File: src/rtl/vram_writer_if.sv
// CPU-side write port of vram_writer: memory/I-O write strobes, address, data
// and the FIFO ready indication returned to the CPU.
interface vram_writer_if;
  logic        cpu_mem_we;
  logic [15:0] cpu_addr;
  logic [7:0]  cpu_data;
  logic        cpu_io_we;
  logic        cpu_wr_ready;

  modport master (
    output cpu_mem_we,
    output cpu_addr,
    output cpu_data,
    output cpu_io_we,
    input  cpu_wr_ready
  );

  modport slave (
    input  cpu_mem_we,
    input  cpu_addr,
    input  cpu_data,
    input  cpu_io_we,
    output cpu_wr_ready
  );
endinterface

File: src/rtl/vram_writer.sv
// Queues CPU screen writes in a 4-entry FIFO and drains them into screen RAM
// outside the video fetch window; also holds the border colour register.
// Optional macro VRAM_WR_OVF_STATUS_EN enables the sticky wr_overflow flag.
module vram_writer (
  input  logic        clk_pix,
  input  logic        reset,
  vram_writer_if.slave cpu,
  input  logic [3:0]  vid_phase,
  input  logic [12:0] vid_address,
  output logic [12:0] ram_addr,
  output logic [7:0]  ram_wdata,
  output logic        ram_we,
  output logic [2:0]  border,
  output logic        wr_overflow
);

  typedef enum logic [1:0] {
    ST_IDLE  = 2'd0,
    ST_DRAIN = 2'd1,
    ST_HOLD  = 2'd2
  } state_e;

  state_e      state_q, state_d;
  logic [2:0]  count_q, count_d;
  logic [1:0]  wr_ptr_q, wr_ptr_d;
  logic [1:0]  rd_ptr_q, rd_ptr_d;
  logic [20:0] fifo_q [0:3];
  logic [20:0] fifo_d [0:3];
  logic [2:0]  border_q, border_d;

  logic        vid_win_s;
  logic        scr_win_s;
  logic        full_s;
  logic        push_s;
  logic        pop_s;
  logic [20:0] head_s;
  logic [20:0] entry_s;

  assign vid_win_s = (vid_phase >= 4'd10) && (vid_phase <= 4'd14);
  assign scr_win_s = (cpu.cpu_addr >= 16'h4000) && (cpu.cpu_addr <= 16'h5AFF);
  assign full_s    = (count_q == 3'd4);
  assign push_s    = cpu.cpu_mem_we && scr_win_s && !full_s && !reset;
  // Inside the window bit 14 is set and bit 13 clear, so the low 13 bits are addr-0x4000.
  assign entry_s   = {cpu.cpu_addr[12:0], cpu.cpu_data};
  assign head_s    = fifo_q[rd_ptr_q];

  assign cpu.cpu_wr_ready = !reset && (count_q < 3'd4);
  assign border           = border_q;

  // FSM decode: drain one entry per clock unless video owns the RAM port.
  always_comb begin
    state_d   = state_q;
    pop_s     = 1'b0;
    ram_we    = 1'b0;
    ram_addr  = vid_address;
    ram_wdata = head_s[7:0];
    case (state_q)
      ST_IDLE: begin
        ram_addr = vid_address;
      end
      ST_DRAIN, ST_HOLD: begin
        if (vid_win_s) begin
          ram_addr = vid_address;
        end else begin
          pop_s    = !reset;
          ram_we   = !reset;
          ram_addr = head_s[20:8];
        end
      end
      default: begin
        ram_we = 1'b0;
      end
    endcase

    case ({push_s, pop_s})
      2'b10:   count_d = count_q + 3'd1;
      2'b01:   count_d = count_q - 3'd1;
      default: count_d = count_q;
    endcase

    // Phase may jump arbitrarily, so the state only records emptiness and the last window view.
    if (count_d == 3'd0) begin
      state_d = ST_IDLE;
    end else if (vid_win_s) begin
      state_d = ST_HOLD;
    end else begin
      state_d = ST_DRAIN;
    end
  end

  // FIFO storage, pointers and border register next values.
  always_comb begin
    fifo_d   = fifo_q;
    wr_ptr_d = wr_ptr_q;
    rd_ptr_d = rd_ptr_q;
    border_d = border_q;
    if (push_s) begin
      fifo_d[wr_ptr_q] = entry_s;
      wr_ptr_d         = wr_ptr_q + 2'd1;
    end else begin
      wr_ptr_d = wr_ptr_q;
    end
    if (pop_s) begin
      rd_ptr_d = rd_ptr_q + 2'd1;
    end else begin
      rd_ptr_d = rd_ptr_q;
    end
    if (cpu.cpu_io_we && !cpu.cpu_addr[0]) begin
      border_d = cpu.cpu_data[2:0];
    end else begin
      border_d = border_q;
    end
  end

  // State registers with synchronous reset.
  always_ff @(posedge clk_pix) begin
    if (reset) begin
      state_q  <= ST_IDLE;
      count_q  <= 3'd0;
      wr_ptr_q <= 2'd0;
      rd_ptr_q <= 2'd0;
      border_q <= 3'd0;
      fifo_q   <= '{default: 21'd0};
    end else begin
      state_q  <= state_d;
      count_q  <= count_d;
      wr_ptr_q <= wr_ptr_d;
      rd_ptr_q <= rd_ptr_d;
      border_q <= border_d;
      fifo_q   <= fifo_d;
    end
  end

`ifdef VRAM_WR_OVF_STATUS_EN
  logic ovf_set_s;
  logic wr_overflow_q, wr_overflow_d;

  assign ovf_set_s = cpu.cpu_mem_we && scr_win_s && full_s;

  // Sticky drop flag, cleared only by reset.
  always_comb begin
    if (ovf_set_s) begin
      wr_overflow_d = 1'b1;
    end else begin
      wr_overflow_d = wr_overflow_q;
    end
  end

  // Overflow flag register.
  always_ff @(posedge clk_pix) begin
    if (reset) begin
      wr_overflow_q <= 1'b0;
    end else begin
      wr_overflow_q <= wr_overflow_d;
    end
  end

  assign wr_overflow = wr_overflow_q;
`else
  assign wr_overflow = 1'b0;
`endif

endmodule

File: src/flat_wrapper.sv
// flat-port wrapper written by rule: the top's interface ports become plain ports
module vram_writer_flat 
  (clk_pix, reset, vid_phase, vid_address, ram_addr, ram_wdata, ram_we, border, wr_overflow, cpu_cpu_mem_we, cpu_cpu_addr, cpu_cpu_data, cpu_cpu_io_we, cpu_cpu_wr_ready);
  vram_writer_if cpu_i ();
  input  logic clk_pix;
  input  logic reset;
  input  logic [3:0] vid_phase;
  input  logic [12:0] vid_address;
  output logic [12:0] ram_addr;
  output logic [7:0] ram_wdata;
  output logic ram_we;
  output logic [2:0] border;
  output logic wr_overflow;
  input wire logic [$bits(cpu_i.cpu_mem_we)-1:0] cpu_cpu_mem_we;
  input wire logic [$bits(cpu_i.cpu_addr)-1:0] cpu_cpu_addr;
  input wire logic [$bits(cpu_i.cpu_data)-1:0] cpu_cpu_data;
  input wire logic [$bits(cpu_i.cpu_io_we)-1:0] cpu_cpu_io_we;
  output wire logic [$bits(cpu_i.cpu_wr_ready)-1:0] cpu_cpu_wr_ready;
  assign cpu_i.cpu_mem_we = cpu_cpu_mem_we;
  assign cpu_i.cpu_addr = cpu_cpu_addr;
  assign cpu_i.cpu_data = cpu_cpu_data;
  assign cpu_i.cpu_io_we = cpu_cpu_io_we;
  assign cpu_cpu_wr_ready = cpu_i.cpu_wr_ready;
  vram_writer u_core (.clk_pix(clk_pix), .reset(reset), .cpu(cpu_i), .vid_phase(vid_phase), .vid_address(vid_address), .ram_addr(ram_addr), .ram_wdata(ram_wdata), .ram_we(ram_we), .border(border), .wr_overflow(wr_overflow));
endmodule
File: config.mk
export PLATFORM = asap7
export DESIGN_NAME = vram_writer_flat
export DESIGN_NICKNAME = d
export VERILOG_FILES = /design/src/rtl/vram_writer_if.sv /design/src/rtl/vram_writer.sv /design/src/flat_wrapper.sv
export SDC_FILE = /design/constraint.sdc
export NUM_CORES = 1
export LEC_CHECK = 0
export BUFFER_PORTS_ARGS = -buffer_cell BUFx2_ASAP7_75t_R
export CAP_MARGIN = 30
export CELL_PAD_IN_SITES_DETAIL_PLACEMENT = 0
export CELL_PAD_IN_SITES_GLOBAL_PLACEMENT = 1
export CORE_UTILIZATION = 45
export CORNER = WC
export CTS_BUF_LIST = BUFx16f_ASAP7_75t_R
export CTS_CLUSTER_DIAMETER = 15
export DETAILED_ROUTE_END_ITERATION = 7
export GPL_TIMING_DRIVEN = 0
export PLACE_DENSITY = 0.79
export SYNTH_ARGS = -nofsm -noshare
export SYNTH_HDL_FRONTEND = slang
export SYNTH_SLANG_ARGS = --single-unit
File: constraint.sdc
# times in ps, capacitances in fF
create_clock -name clk_pix -period 950 [get_ports clk_pix]
set_clock_uncertainty 15 [all_clocks]
set_input_delay 95 -clock clk_pix [delete_from_list [all_inputs] [get_ports clk_pix]]
set_output_delay 95 -clock clk_pix [all_outputs]
set_load 2 [all_outputs]
==> qor.txt <==
ROUTE
-----------------------------------------------------------------------------------------------------
Pre-Repair DR Iteration Count                                                                       4
Post-route DRC violation count                                                                      0
Wire length after detailed routing                                                            1800 µm
Via Count                                                                                        5690
Per-cell via count in the routed design                                                          6.93
Starting DRT DRC Count                                                                            121
Wire length on M4                                                                              139 µm
Routed length on M2                                                                            748 µm
Antenna violation net count after detailed routing                                                  0
Detailed-routed wire length on M3                                                              849 µm
WL per Instance                                                                               2.19 µm

WORST SETUP PATH
-----------------------------------------------------------------------------------------------------
Critical path start-end classification                                                   register to output pin
Worst setup SP type                                                                          register
Maximum fanout along the worst path                                                                10
Capturing element type of the critical path                                                output pin
Worst endpoint required time                                                                   840 ps
Worst path arrival time                                                                        476 ps

FINISH
-----------------------------------------------------------------------------------------------------
Diodes inserted                                                                                     0
Area growth syn-to-layout                                                                       14.4%
Multi-input gate area                                                                        35.9 µm²
Share of cells above drive strength 1                                                           51.6%
Filler instances                                                                                  938
Finished Core Util                                                                              52.3%
Area of all placed cells without fillers                                                     91.9 µm²
Sequential cell area in the final layout                                                     28.0 µm²
Net count, final                                                                                  763

STATUS
-----------------------------------------------------------------------------------------------------
Result of the run                                                                        complete, no violations

CLOCK TREE
-----------------------------------------------------------------------------------------------------
Clock transition time at the flip-flop clock pins of the worst setup and hold paths             18 ps
Clock latency at the later pin of the worst-skew pair                                           68 ps
Quantity of gates resized following cts                                                             0
TritonCTS clock tree                                                                             done
TritonCTS Buffers                                                                                   9
Count of buffers added by post-CTS timing repair for setup                                          0
Number of buffers inserted for hold repair after clock tree synthesis                               0
H-tree lvl count                                                                                    3
Number of buffers on the longest clock path                                                         2
Clock sinks                                                                                        96
Library cell used as clock root buffer                                                        BUFx16f

PWR
-----------------------------------------------------------------------------------------------------
Leakage dissipation                                                                           1.56 µW
Share of power burned in combinational logic                                                    31.8%
Clock network power share                                                                       32.6%
Portion of total power attributed to sequential cells                                           35.6%
Switching Fraction                                                                              31.2%
Internal power summed over all cells                                                           202 µW
Total power after layout                                                                       295 µW
Worst IR Drop VDD                                                                             1.22 mV
PD cells                                                                                  3210 mW/mm²
Net switching power figure                                                                    92.0 µW

YOSYS
-----------------------------------------------------------------------------------------------------
Sequential element share of the synthesized area                                                34.8%
Yosys top cell area share                                                                       34.8%
Xor/xnor cell area share of the yosys netlist                                                  0.998%
Post-synthesis share of cell area spent on full adders, half adders and majority gates             0%
Synthesized netlist cell count                                                                    637
Distinct cells, synth                                                                              25
Mean area per synthesized cell                                                              0.126 µm²
Syn_nets                                                                                          682
Post-synthesis async set-or-reset flop share                                                       0%
Combinational family with the most area after synthesis                                  compound AO/OA/AOI/OAI gates
Share of synthesized cell area in and, or, nand and nor gates                                   18.5%
Flip-flop cell with the highest count after synthesis                                        DFFHQNx1
Summed instance area of the synthesized netlist                                              80.4 µm²
Most common library cells after synthesis                                                NAND2x1 (123), OA211x2 (121), DFFHQNx1 (96)
Flop and latch count out of synthesis                                                              96
Most instantiated library cell after synthesis                                                NAND2x1
Top cell type by total area after synthesis                                                  DFFHQNx1
Compound-Gate Fraction of Synth Area                                                            25.1%
Synth top area cells                                                                     DFFHQNx1 (35%), OA211x2 (18%), NAND2x1 (13%)
Count of yosys warnings during synthesis                                                            1

TIMING
-----------------------------------------------------------------------------------------------------
Time the final worst path needs with I/O delays and setup                                      586 ps
Number of setup violations in the final report                                                      0
Final TNS setup                                                                                  0 ps
Worst Tran Pin Value                                                                           122 ps
Smallest setup slack after layout                                                              364 ps
Tcrit/Tclk final                                                                                61.7%
Final slew viol count                                                                               0
F_max                                                                                        1710 MHz
RSZ-0062 raised after global routing                                                            false
Rel. slew slack                                                                                 61.9%
Final Hold Fails                                                                                    0

GRT
-----------------------------------------------------------------------------------------------------
Number of global-route vias before repair                                                        5399
Largest net degree at the start of global routing                                                  16
First-pass GRT wire length                                                                    2750 µm
Congestion Overflow GR                                                                              0
Total global-route track usage                                                                  9.55%

FLOORPLANNING
-----------------------------------------------------------------------------------------------------
Height of the die                                                                             15.4 µm
CORE AREA                                                                                     176 µm²
I/O pins                                                                                           72
Total number of placement rows                                                                     49
Initial Utilization                                                                             45.7%
Overall die area                                                                              236 µm²
Horizontal die dimension                                                                      15.4 µm

PLACEMENT
-----------------------------------------------------------------------------------------------------
Weighted congestion reported at the end of routability-driven placement                         0.562
Number of buffers added on ports                                                                   70
Post-placement worst setup slack                                                               413 ps
Post-detailed-placement half-perimeter wirelength                                             1270 µm
Area after detailed placement                                                                88.3 µm²

MIN PATH
-----------------------------------------------------------------------------------------------------
Type of the worst min-delay path                                                         input pin to register

JOB
-----------------------------------------------------------------------------------------------------
Number of max-capacitance violations reported                                                       0

==> placed cells by master (no fill, tap or decap), drive strengths merged, types with 7 or more instances in the layout <==
master / netlist / routed
BUF: 135 / 215
NAND2: 123 / 123
OA211: 121 / 121
DFFHQN: 96 / 96
INV: 55 / 61
AO21: 37 / 37
OA21: 15 / 15
NOR2: 10 / 10
AND2: 7 / 7
OR5: 7 / 7
AND4: 7 / 7
==> routing by layer <==
layer  vias up  part of all wire [%]  global-route usage [%]
M5           0                   3.2                    2.57
M7           -                     0                       0
M4          58                   7.7                    2.37
M2        3094                    42                    22.7
M1        2235                     -                       -
M3         303                    47                    18.8
M6           0                     0                       0
==> per-stage QoR <==
step                hold WS [ps]  cells
floorplan                    108    637
global route                92.4    821
CTS                         93.2    821
finish                      95.2    821
detailed placement           117    805
global placement             112    805
==> area by class of cell <==
cell class / count / share of cell area, %
timing repair buffer: 70 / 5.55
inverter: 55 / 2.62
clock buffer: 10 / 3.49
sequential: 96 / 30.5
buffer: 135 / 15.3
tap: 98 / 3.11
clock inverter: 6 / 0.413
multi-input combinational: 350 / 39.0
tie: 1 / 0.0476
==> worst paths after layout <==
check,startpoint,end,slack [ps],cells after the start
worst min-delay path,cpu_cpu_data[3],u_core.fifo_q[45],95,3
worst max register to register,u_core.count_q[1],u_core.fifo_q[12],465,8
worst min register to register,u_core.wr_ptr_q[1],u_core.wr_ptr_q[1],117,3
worst max-delay path,u_core.rd_ptr_q[0],ram_wdata[5],364,7
==> power by group through the flow <==
stage,clock [µW],sequential (µW),combinational (µW)
after floorplan,0,107,72.3
after global placement,0,108,92.9
after detailed placement,0,108,94.0
after global routing,99.6,105,98.7
after CTS,96.1,105,94.1
final,96.3,105,93.8
==> sequential cells by signal (all words and copies together) (netlist names) <==
name	cells
u_core.fifo_q	84
u_core.border	3
u_core.count_q	3
u_core.rd_ptr_q	2
u_core.state_q	2
u_core.wr_ptr_q	2
==> cells by family (layout without fill, tap and decap cells) <==
family	Yosys count	in the layout
simple gates	165	165
other cells	1	1
flops	96	96
compound gates	180	180
buf+inv	190	276
xor+xnor	5	5
==> worst max-delay path, stage by stage, from the launching register on <==
cell	delay [ps]
DFFHQNx1	73
BUFx2	39
BUFx2	64
BUFx2	85
NAND2x1	21
OA211x2	57
AO21x1	34
BUFx2	34
(Power assumes the default switching activity.)
